$ cat src/rtl/timer_ctrl.sv
// Sequencing and compare/interrupt controller for timer_core: start/stop/reload sequencing,
// compare match detection, sticky interrupt with overrun, and a match event counter.
module timer_ctrl #(
  parameter int unsigned CNT_W       = 32,
  parameter int unsigned MATCH_CNT_W = 16
) (
  input  logic                   axi_clk,
  input  logic                   rst_n,
  input  logic                   cfg_start,
  input  logic                   cfg_stop,
  input  logic                   cfg_periodic,
  input  logic [CNT_W-1:0]       cfg_compare,
  input  logic [31:0]            cfg_prescaler,
  input  logic                   cfg_irq_en,
  input  logic                   irq_clear,
  input  logic [CNT_W-1:0]       counter,
  output logic                   tmr_enable,
  output logic                   tmr_reset_counter,
  output logic [31:0]            tmr_prescaler,
  output logic                   busy,
  output logic                   done,
  output logic                   irq,
  output logic                   irq_status,
  output logic                   overrun,
  output logic                   cfg_err,
  output logic [MATCH_CNT_W-1:0] match_count
);

  typedef enum logic [2:0] {
    StIdle,
    StClear,
    StRun,
    StReload,
    StDone
  } state_e;

  state_e                 state_q, state_d;
  logic [CNT_W-1:0]       compare_q, compare_d;
  logic [31:0]            prescaler_q, prescaler_d;
  logic                   irq_status_q, irq_status_d;
  logic                   overrun_q, overrun_d;
  logic                   cfg_err_q, cfg_err_d;
  logic [MATCH_CNT_W-1:0] match_count_q, match_count_d;

  logic match_hit;
  logic compare_ok;

  assign match_hit  = (state_q == StRun) && (counter == compare_q);
  assign compare_ok = (cfg_compare != '0);

  always_comb begin
    state_d       = state_q;
    compare_d     = compare_q;
    prescaler_d   = prescaler_q;
    irq_status_d  = irq_clear ? 1'b0 : irq_status_q;
    overrun_d     = overrun_q;
    cfg_err_d     = cfg_err_q;
    match_count_d = match_count_q;

    // Stop outranks start and any match in the same cycle.
    if (cfg_stop) begin
      state_d = StIdle;
    end else if (cfg_start) begin
      if (compare_ok) begin
        compare_d     = cfg_compare;
        prescaler_d   = cfg_prescaler;
        match_count_d = '0;
        overrun_d     = 1'b0;
        cfg_err_d     = 1'b0;
        state_d       = StClear;
      end else begin
        cfg_err_d = 1'b1;
      end
    end else begin
      unique case (state_q)
        StIdle:  state_d = StIdle;
        StClear: state_d = StRun;
        StRun: begin
          if (match_hit) begin
            // Match set wins over a same-cycle clear; overrun only if the flag survives.
            irq_status_d  = 1'b1;
            match_count_d = match_count_q + 1'b1;
            if (irq_status_q && !irq_clear) begin
              overrun_d = 1'b1;
            end
            state_d = cfg_periodic ? StReload : StDone;
          end
        end
        StReload: begin
          if (compare_ok) begin
            compare_d   = cfg_compare;
            prescaler_d = cfg_prescaler;
          end
          state_d = StRun;
        end
        StDone:  state_d = StDone;
        default: state_d = StIdle;
      endcase
    end
  end

  always_ff @(posedge axi_clk or negedge rst_n) begin
    if (!rst_n) begin
      state_q       <= StIdle;
      compare_q     <= '0;
      prescaler_q   <= '0;
      irq_status_q  <= 1'b0;
      overrun_q     <= 1'b0;
      cfg_err_q     <= 1'b0;
      match_count_q <= '0;
    end else begin
      state_q       <= state_d;
      compare_q     <= compare_d;
      prescaler_q   <= prescaler_d;
      irq_status_q  <= irq_status_d;
      overrun_q     <= overrun_d;
      cfg_err_q     <= cfg_err_d;
      match_count_q <= match_count_d;
    end
  end

  // Enable drops combinationally on the match cycle so the core holds the compare value.
  assign tmr_enable        = (state_q == StRun) && !match_hit;
  assign tmr_reset_counter = (state_q == StClear) || (state_q == StReload);
  assign tmr_prescaler     = prescaler_q;
  assign busy              = (state_q == StClear) || (state_q == StRun) || (state_q == StReload);
  assign done              = (state_q == StDone);
  assign irq_status        = irq_status_q;
  assign irq               = irq_status_q && cfg_irq_en;
  assign overrun           = overrun_q;
  assign cfg_err           = cfg_err_q;
  assign match_count       = match_count_q;

endmodule

$ cat config.mk
export PLATFORM = asap7
export DESIGN_NAME = timer_ctrl
export DESIGN_NICKNAME = d
export VERILOG_FILES = /design/src/rtl/timer_ctrl.sv
export SDC_FILE = /design/constraint.sdc
export NUM_CORES = 1
export LEC_CHECK = 0
export ABC_AREA = 1
export BUFFER_PORTS_ARGS = -buffer_cell BUFx2_ASAP7_75t_R
export CORE_MARGIN = 1.5
export CORE_UTILIZATION = 55
export CORNER = BC
export CTS_BUF_LIST = BUFx8_ASAP7_75t_R
export DETAILED_ROUTE_END_ITERATION = 8
export HOLD_SLACK_MARGIN = 8.0
export PLACE_DENSITY = 0.83
export SETUP_SLACK_MARGIN = 5.0
export SYNTH_ARGS = -nofsm -noshare
export SYNTH_HDL_FRONTEND = slang
export SYNTH_SLANG_ARGS = --single-unit
export TNS_END_PERCENT = 1
$ cat constraint.sdc
# times in ps, capacitances in fF
create_clock -name axi_clk -period 331 [get_ports axi_clk]
set_clock_uncertainty 20 [all_clocks]
set_input_delay 16.55 -clock axi_clk [delete_from_list [all_inputs] [get_ports axi_clk]]
set_output_delay 16.55 -clock axi_clk [all_outputs]
set_load 1 [all_outputs]
==> flow_metrics.env, run 1 <==
export IMPL_netlist_cell_type_count=24
export IMPL_cp_end_kind="flop"
export IMPL_path_cells="XNOR2x2 -> NOR2x1 -> NAND2x1 -> NOR2x1 -> NAND2x1 -> NOR2x1 -> AOI21x1 -> OAI21x1 -> NAND2x2"
export IMPL_synth_area_leader_cell="DFFASRHQNx1"
export IMPL_cts_tree="built"
export IMPL_status="completed"
export IMPL_clock_root_buffer="BUFx8"
export IMPL_fin_crit_ps=271
export IMPL_final_util=0.839
export IMPL_cts_num_sinks=86
export IMPL_clk_pin_slew_ps=17
export IMPL_cts_hold_buf=189
export IMPL_firstDrtPassIters=4
export IMPL_cts_buffer_depth=2
export IMPL_drive_above_1_share=0.502
export IMPL_dp_cells=916
export IMPL_fill_cells=567
export IMPL_slew_headroom=0.638
export IMPL_num_vias=7686
export IMPL_crit_buf_inv=0
export IMPL_ys_seq_area_frac=0.402
export IMPL_io_pins=159
export IMPL_setup_violations=0
export IMPL_final_area_um2=121
export IMPL_cts_setup_buffers=0
export IMPL_layoutNonFillerInstCount=1204
export IMPL_p_leak_nw=63.4
export IMPL_tns_ps=0
export IMPL_crit_required_ps=339
export IMPL_numCtsBuffers=9
export IMPL_synth_common_cells="NOR2x1 (127), DFFASRHQNx1 (86), AO21x1 (68)"
export IMPL_wl_per_cell_um=2.11
export IMPL_cp_start_kind="flop"
export IMPL_path_common_cell="NOR2x1"
export IMPL_routabilityCongestion=0.584
export IMPL_grt_setup_unrepaired="false"
export IMPL_avgSynthCellArea_um2=0.136
export IMPL_critPathTopFamily="compound AO/OA/AOI/OAI gates"
export IMPL_synth_area_um2=81.1
export IMPL_placed_cell_area_um2=98.3
export IMPL_die_w_um=15.1
export IMPL_syn_inst=596
export IMPL_remaining_drc_errors=0
export IMPL_hpwlAfterDp_um=1390
export IMPL_critPathKind="reg -> reg"
export IMPL_insertion_delay_ps=44
export IMPL_setup_slack_ps=59.7
export IMPL_grt_pass1_vias=6820
export IMPL_multi_input_area_um2=44.0
export IMPL_ctsHtreeMaxLevel=3
export IMPL_synth_top_cell_area_share=0.402
export IMPL_fp_dieH_um=15.1
export IMPL_grt_ovfl_total=0
export IMPL_register_area_um2=32.6
export IMPL_hold_viol=0
export IMPL_synth_area_leaders="DFFASRHQNx1 (40%), NOR2x1 (14%), AO21x1 (7.3%), XOR2x2 (7.1%), NAND2x1 (6.7%)"
export IMPL_final_nets=1214
export IMPL_grt_usage=0.112
export IMPL_tightest_slew_ps=116
export IMPL_yosysWarningCount=1
export IMPL_worstPathMaxFanout=14
export IMPL_cts_resized=0
export IMPL_max_freq_mhz=3690
export IMPL_io_buffers=158
export IMPL_via_per_inst=6.38
export IMPL_core_um2=144
export IMPL_synth_main_ff_cell="DFFASRHQNx1"
export IMPL_rows=44
export IMPL_yosysMostFrequentCell="NOR2x1"
export IMPL_totalWireLength_um=2540
export IMPL_grt_start_max_net_pins=55
export IMPL_pre_cts_slack_ps=71.1
export IMPL_dr_first_iter_drc_count=183
export IMPL_p_total_mw=1.13
export IMPL_power_density_nw_per_um2=9380
export IMPL_area_growth_pct=48.7
export IMPL_slowest_delay_ps=57
export IMPL_slowest_stage="DFFASRHQNx1"
export IMPL_hold_ws_ps=9.52
export IMPL_diodes=0
export IMPL_worstPathArrival_ps=279
export IMPL_start_util=0.565
export IMPL_drv_cap=0
export IMPL_synthArstFlopShare=1.00
export IMPL_synth_seq_cells=86
export IMPL_dieArea_um2=229
export IMPL_hold_class="in -> reg"
export IMPL_fin_crit_sh=0.820
export IMPL_peakVddDrop_mv=3.65
export IMPL_grt_first_pass_wirelength_um=3320
export IMPL_drv_slew=0
export IMPL_ant_nets=0
-- sequential cells by signal, indices dropped and copies added, names as in the netlist --
| signal | count |
|---|---|
| match_count | 16 |
| tmr_prescaler | 32 |
| overrun | 1 |
| irq_status | 1 |
| state_q | 3 |
| cfg_err | 1 |
| compare_q | 32 |
-- kinds of logic after synthesis --
group | share of synthesized area
other | 0.000539
xor gates and xnor gates | 0.101
and+or+nand+nor | 0.307
DFF | 0.402
AOI/OAI and AO/OA | 0.134
buffers and inverters | 0.0563
-- routing by layer --
metal	track usage	routed length, µm	up-vias	part of all wire
M1	-	-	2789	-
M2	0.226	744	4007	0.29
M3	0.229	1280	771	0.50
M4	0.0503	396	119	0.16
M5	0.0422	125	0	0.049
M6	0	0	0	0
M7	0	0	-	0
-- tightest hold or removal path, stage by stage --
cell     delay (ps)
BUFx2            10
BUFx2            13
INVx1             9
AND3x1           16
NAND3x1          14
OAI21x1           6
-- power by group --
| part | switching (mW) | internal [mW] |
|---|---|---|
| Clock | 0.168 | 0.140 |
| Combinational | 0.195 | 0.243 |
| Sequential | 0.0454 | 0.341 |
| Total | 0.408 | 0.724 |
-- path summary, 6_finish.rpt --
kind	end	startpoint	cells past startpoint	slack, ps
max in group asynchronous	tmr_prescaler[18]	rst_n	6	242
hold reg to reg	match_count[7]	match_count[7]	1	19
setup / recovery	match_count[4]	compare_q[2]	9	60
setup reg to reg	match_count[4]	compare_q[2]	9	60
min in group asynchronous	compare_q[11]	rst_n	5	14
hold / removal	state_q[1]	cfg_stop	6	10
-- placed cells by master, fill, tap and decap left out --
| cell type | n |
|---|---|
| CKINVDCx6p67 | 1 |
| NOR2x2 | 3 |
| DFFASRHQNx1 | 86 |
| AND2x2 | 29 |
| NOR2x1 | 126 |
| XNOR2x2 | 15 |
| OR4x1 | 1 |
| AO21x1 | 68 |
| AND3x1 | 10 |
| NAND2x2 | 14 |
| XOR2x2 | 36 |
| TIEHIx1 | 86 |
| NOR3x1 | 4 |
| BUFx3 | 4 |
| BUFx8 | 9 |
| NAND3x1 | 11 |
| INVx2 | 2 |
| INVx5 | 4 |
| AOI21x1 | 12 |
| INVx1 | 65 |
| BUFx2 | 430 |
| OR3x1 | 1 |
| OA21x2 | 7 |
| OAI21x1 | 23 |
| INVx3 | 2 |
| NAND2x1 | 62 |
| BUFx6f | 4 |
| AO32x1 | 1 |
-- area by class of cell --
cell class              instances  share of cell area
clock buffers                   9              0.0131
clock inverters                 7             0.00749
inverters                      67              0.0245
multi-input cells             423               0.365
flip-flops and latches         86               0.270
well taps                      88              0.0213
tie cells                      86              0.0312
repair buffers                438               0.268
Power figures use the tool's default switching activity.
==> run 2, diff against run 1 <==
--- a/config.mk
+++ b/config.mk
@@ -5,15 +5,15 @@
 export SDC_FILE = /design/constraint.sdc
 export NUM_CORES = 1
 export LEC_CHECK = 0
-export ABC_AREA = 1
+export ABC_AREA = 0
 export BUFFER_PORTS_ARGS = -buffer_cell BUFx2_ASAP7_75t_R
 export CORE_MARGIN = 1.5
-export CORE_UTILIZATION = 55
+export CORE_UTILIZATION = 49
 export CORNER = BC
 export CTS_BUF_LIST = BUFx8_ASAP7_75t_R
 export DETAILED_ROUTE_END_ITERATION = 8
 export HOLD_SLACK_MARGIN = 8.0
-export PLACE_DENSITY = 0.83
+export PLACE_DENSITY = 0.8
 export SETUP_SLACK_MARGIN = 5.0
 export SYNTH_ARGS = -nofsm -noshare
 export SYNTH_HDL_FRONTEND = slang
==> constraint.sdc (replaced) <==
# times in ps, capacitances in fF
create_clock -name axi_clk -period 240 [get_ports axi_clk]
set_clock_uncertainty 20 [all_clocks]
set_input_delay 12 -clock axi_clk [delete_from_list [all_inputs] [get_ports axi_clk]]
set_output_delay 12 -clock axi_clk [all_outputs]
set_load 1 [all_outputs]
==> run 2 against run 1 <==
Against the previous run: the run now ends with setup timing unresolved; highest routed layer is now M7; total power increased by 34%; critical endpoint is now tmr_enable; register-to-register slack got worse by 86 ps; global-route usage decreased by 0.084 points; synthesized area decreased by 17%; sequential power increased by 47%.
==> flow_metrics.env, run 2 <==
export IMPL_status="finished, violations left"
export IMPL_violations="setup timing"
export IMPL_syn_inst=458
export IMPL_slew_headroom=0.680
export IMPL_via_per_inst=6.40
export IMPL_pre_cts_slack_ps=-14.3
export IMPL_final_common_cell="BUFx2"
export IMPL_rows=42
export IMPL_drv_slew=0
export IMPL_final_cell_mix="BUFx2 (432), DFFASRHQNx1 (86), TIEHIx1 (86), NOR2x1 (79), AO21x1 (69)"
export IMPL_tightest_slew_ps=102
export IMPL_power_density_nw_per_um2=13700
export IMPL_max_freq_mhz=3690
export IMPL_num_vias=7093
export IMPL_netlist_cell_type_count=33
export IMPL_synth_area_leader_cell="DFFASRHQNx1"
export IMPL_synth_common_cells="DFFASRHQNx1 (86), NOR2x1 (80), AO21x1 (69)"
export IMPL_cts_tree="built"
export IMPL_crit_required_ps=208
export IMPL_hold_class="in -> reg"
export IMPL_cp_end_kind="primary output"
export IMPL_dr_first_iter_drc_count=211
export IMPL_grt_setup_unrepaired="true"
export IMPL_cts_buffer_depth=2
export IMPL_placed_cell_area_um2=87.9
export IMPL_grt_start_max_net_pins=37
export IMPL_remaining_drc_errors=0
export IMPL_fin_crit_ps=271
export IMPL_dp_cells=813
export IMPL_io_buffers=158
export IMPL_drv_cap=0
export IMPL_synthArstFlopShare=1.00
export IMPL_grt_ovfl_total=0
export IMPL_p_leak_nw=56.5
export IMPL_hold_viol=0
export IMPL_wl_per_cell_um=2.19
export IMPL_fill_cells=501
export IMPL_yosysMostFrequentCell="DFFASRHQNx1"
export IMPL_synth_area_um2=67.3
export IMPL_avgSynthCellArea_um2=0.147
export IMPL_firstDrtPassIters=4
export IMPL_register_area_um2=32.6
export IMPL_cts_num_sinks=86
export IMPL_drive_above_1_share=0.527
export IMPL_routabilityCongestion=0.565
export IMPL_multi_input_area_um2=30.4
export IMPL_grt_pass1_vias=6189
export IMPL_ys_seq_area_frac=0.484
export IMPL_synth_seq_cells=86
export IMPL_synth_top_cell_area_share=0.484
export IMPL_area_growth_pct=64.5
export IMPL_numCtsBuffers=9
export IMPL_io_pins=159
export IMPL_insertion_delay_ps=43
export IMPL_cp_start_kind="flop"
export IMPL_setup_slack_ps=-31.0
export IMPL_setup_violations=20
export IMPL_dieArea_um2=217
export IMPL_hpwlAfterDp_um=1300
export IMPL_critPathKind="reg -> out"
export IMPL_synth_area_leaders="DFFASRHQNx1 (48%), NOR2x1 (10%), AO21x1 (9.0%), XNOR2x1 (6.0%), INVx1 (4.1%)"
export IMPL_totalWireLength_um=2430
export IMPL_worstPathMaxFanout=3
export IMPL_yosysWarningCount=1
export IMPL_clk_pin_slew_ps=14
export IMPL_fin_crit_sh=1.13
export IMPL_die_w_um=14.7
export IMPL_core_um2=132
export IMPL_grt_first_pass_wirelength_um=3030
export IMPL_start_util=0.509
export IMPL_ant_nets=0
export IMPL_final_nets=1122
export IMPL_grt_usage=0.111
export IMPL_diodes=0
export IMPL_final_area_um2=111
export IMPL_synth_main_ff_cell="DFFASRHQNx1"
export IMPL_layoutNonFillerInstCount=1108
export IMPL_peakVddDrop_mv=6.12
export IMPL_clock_root_buffer="BUFx8"
export IMPL_fp_dieH_um=14.7
export IMPL_ctsHtreeMaxLevel=3
export IMPL_worstPathArrival_ps=239
run 2: metrics by stage:
stage                     TNS, ps  hold slack (ps)  power, mW   util
after global placement      -90.6             6.71      0.956  0.665
after detailed placement     -150             7.02      0.962  0.665
final                        -445             7.48       1.52  0.837
after floorplan            -0.702            -24.9      0.795      -
after global routing         -493             8.08       1.55  0.837
after CTS                    -241            -28.0       1.44  0.777
run 2: logic make-up (layout without fill, tap and decap cells):
| kind of cell | count (synthesis) | count (layout) | share of synthesized area |
|---|---|---|---|
| XOR/XNOR | 32 | 32 | 0.0812 |
| flip-flops | 86 | 86 | 0.484 |
| buffers and inverters | 84 | 565 | 0.0648 |
| AND/OR/NAND/NOR | 154 | 154 | 0.213 |
| AO/OA/AOI/OAI | 101 | 101 | 0.156 |
| other | 1 | 86 | 0.000650 |
run 2: power by group:
| part | total, mW | switching, mW | internal, mW | leakage [nW] |
|---|---|---|---|---|
| sequential | 0.566 | 0.0659 | 0.500 | 9.74 |
| clock | 0.412 | 0.210 | 0.201 | 1.83 |
| combinational | 0.538 | 0.224 | 0.314 | 44.9 |
| total | 1.52 | 0.500 | 1.02 | 56.5 |
run 2: area by class of cell:
type,count,share of cell area
timing repair buffer,486,0.330
sequential,86,0.294
multi-input combinational,287,0.275
tie,86,0.0340
inverter,63,0.0250
tap,84,0.0221
clock buffer,10,0.0158
clock inverter,6,0.00408
run 2: final timing paths:
path | start | cells after the start | slack [ps] | end
max reg2reg | compare_q[8] | 8 | -26 | match_count[8]
max | compare_q[8] | 7 | -31 | tmr_enable
min in group asynchronous | rst_n | 6 | 17 | compare_q[11]
min | irq_clear | 6 | 7 | overrun
min reg2reg | cfg_err | 1 | 24 | cfg_err
max in group asynchronous | rst_n | 7 | 153 | tmr_prescaler[16]
run 2: metal layers:
metal  part of all wire  global-route usage  wire, µm
M5                0.068              0.0503       164
M7               0.0025                   0         6
M6                    0                   0         0
M3                 0.53               0.247      1280
M2                 0.26               0.202       628
M4                 0.14              0.0432       345
run 2: what timing repair did:
| item | 4_1_cts | 5_1_grt |
|---|---|---|
| hold buffers | 170 | 105 |
| resized for setup | 2 | 4 |
| pin swaps | 7 | 5 |
| hold endpoints to repair | 108 | 76 |
| endpoints found under the setup margin | 21 | 26 |
| setup buffers | 3 | 1 |
run 2: worst max-delay path, stage by stage, from the launching register on:
cell and delay, ps:
DFFASRHQNx1 52, XNOR2x1 21, OR4x1 29, OR4x1 34, OR3x2 30, NAND2x2 11, INVx2 6, BUFx3 12
==> run 3, diff against run 2 <==
--- a/config.mk
+++ b/config.mk
@@ -7,7 +7,7 @@
 export LEC_CHECK = 0
 export ABC_AREA = 0
 export BUFFER_PORTS_ARGS = -buffer_cell BUFx2_ASAP7_75t_R
-export CORE_MARGIN = 1.5
+export CORE_MARGIN = 1
 export CORE_UTILIZATION = 49
 export CORNER = BC
 export CTS_BUF_LIST = BUFx8_ASAP7_75t_R
==> run 3 against run 2 <==
Against the previous run: the flow still finishes with violations (setup timing); cell count is essentially flat; total power shrank 0.89%; final area shrank 0.28%; die area shrank 13%; setup slack gained 5.4 ps; critical path depth is the same; via count shrank 2.1%; clock-buffer cell count is the same; sequential share of layout area grew 0.082 points; worst hold slack gained 2.5 ps; register-to-register slack gained 3 ps; critical path type unchanged; highest routed layer is now M5.
==> flow_metrics.env, run 3 (synthesis gave the netlist of run 2 again) <==
export IMPL_slew_headroom=0.783
export IMPL_grt_ovfl_total=0
export IMPL_worstPathMaxFanout=3
export IMPL_cts_buffer_depth=2
export IMPL_rows=43
export IMPL_dr_first_iter_drc_count=154
export IMPL_fin_crit_sh=1.11
export IMPL_insertion_delay_ps=41
export IMPL_setup_violations=20
export IMPL_cts_tree="built"
export IMPL_wl_per_cell_um=2.08
export IMPL_top_usage_layer="M3"
export IMPL_final_common_cell="BUFx2"
export IMPL_die_w_um=13.7
export IMPL_drive_above_1_share=0.526
export IMPL_remaining_drc_errors=0
export IMPL_tightest_slew_ps=69.6
export IMPL_totalWireLength_um=2310
export IMPL_io_buffers=158
export IMPL_layoutNonFillerInstCount=1109
export IMPL_tns_ps=-333
export IMPL_hold_viol=0
export IMPL_start_util=0.497
export IMPL_dieArea_um2=188
export IMPL_drv_cap=0
export IMPL_setup_slack_ps=-25.5
export IMPL_critPathKind="reg -> out"
export IMPL_cp_start_kind="flop"
export IMPL_final_cell_mix="BUFx2 (432), DFFASRHQNx1 (86), TIEHIx1 (86), NOR2x1 (79), AO21x1 (69)"
export IMPL_hold_ws_ps=10.0
export IMPL_p_leak_nw=56.1
export IMPL_drv_slew=0
export IMPL_clock_root_buffer="BUFx8"
export IMPL_status="finished, violations left"
export IMPL_final_nets=1122
export IMPL_wl_m4_um=270
export IMPL_max_freq_mhz=3770
export IMPL_io_pins=159
export IMPL_num_vias=6945
export IMPL_worstPathArrival_ps=234
export IMPL_peakVddDrop_mv=6.13
export IMPL_grt_first_pass_wirelength_um=2940
export IMPL_grt_use_m3=0.259
export IMPL_violations="setup timing"
export IMPL_fill_cells=494
export IMPL_hold_class="in -> reg"
export IMPL_regToRegSetupSlack_ps=-23
export IMPL_dp_cells=814
export IMPL_grt_start_max_net_pins=45
export IMPL_crit_required_ps=208
export IMPL_clk_pin_slew_ps=14
export IMPL_numCtsBuffers=9
export IMPL_hpwlAfterDp_um=1190
export IMPL_via_per_inst=6.26
export IMPL_fp_dieH_um=13.7
export IMPL_ctsHtreeMaxLevel=3
export IMPL_fin_crit_ps=266
export IMPL_wl_m3_um=1230
export IMPL_area_growth_pct=64.1
export IMPL_grt_m4_usage=0.0427
export IMPL_routabilityCongestion=0.570
export IMPL_diodes=0
export IMPL_core_um2=135
export IMPL_m2_length_um=640
export IMPL_grt_setup_unrepaired="true"
export IMPL_cts_num_sinks=86
export IMPL_pre_cts_slack_ps=-11.9
export IMPL_power_density_nw_per_um2=13600
export IMPL_firstDrtPassIters=4
export IMPL_grt_usage=0.121
export IMPL_use_m2=0.232
export IMPL_grt_pass1_vias=6251
export IMPL_ant_nets=0
export IMPL_cp_end_kind="primary output"
-- run 3: path summary, 6_finish.rpt --
check	from	end	depth (start not counted)
max in group asynchronous	rst_n	tmr_prescaler[12]	7
setup / recovery	compare_q[18]	tmr_enable	7
min in group asynchronous	rst_n	compare_q[19]	6
setup reg to reg	compare_q[18]	match_count[2]	7
hold reg to reg	cfg_err	cfg_err	1
hold / removal	cfg_stop	state_q[2]	5
-- run 3: final cells by class --
class | count | area [µm²] | area share
tap | 86 | 2.51 | 0.0227
clock inverter | 5 | 0.306 | 0.00277
inverter | 63 | 2.76 | 0.0250
timing repair buffer | 486 | 36.4 | 0.330
multi-input combinational | 287 | 30.4 | 0.275
clock buffer | 10 | 1.75 | 0.0158
tie | 86 | 3.76 | 0.0341
sequential | 86 | 32.6 | 0.295
-- run 3: routing by layer --
metal  share of wire  vias up
M1                 -     2511
M2              0.28     3619
M3              0.53      652
M4              0.12      163
M5             0.074        0
M6                 0        0
M7                 0        -
-- run 3: power breakdown --
group          switching (mW)  internal [mW]
registers              0.0649          0.501
clock network           0.201          0.196
logic                   0.223          0.317
total                   0.488           1.01
-- run 3: per-stage QoR --
stage	power, mW	area [µm²]	utilization
5_1_grt	1.54	110	0.815
3_5_place_dp	0.960	87.8	0.648
4_1_cts	1.42	103	0.758
6_report	1.50	110	0.815
3_3_place_gp	0.955	87.8	0.648
2_1_floorplan	0.795	71.0	-
-- run 3: critical path, stage by stage, from the launching register on --
cell and delay, ps:
DFFASRHQNx1 52, XNOR2x1 20, OR4x1 26, OR4x1 32
OR3x2 28, NAND2x1 12, INVx1 8, BUFx3 13
-- run 3: repair_timing --
item	in CTS	in global routing
resized for setup	2	0
pin swaps	10	4
hold buffers	169	106
setup buffers	5	0
endpoints found under the setup margin	21	24
hold endpoints to repair	150	76
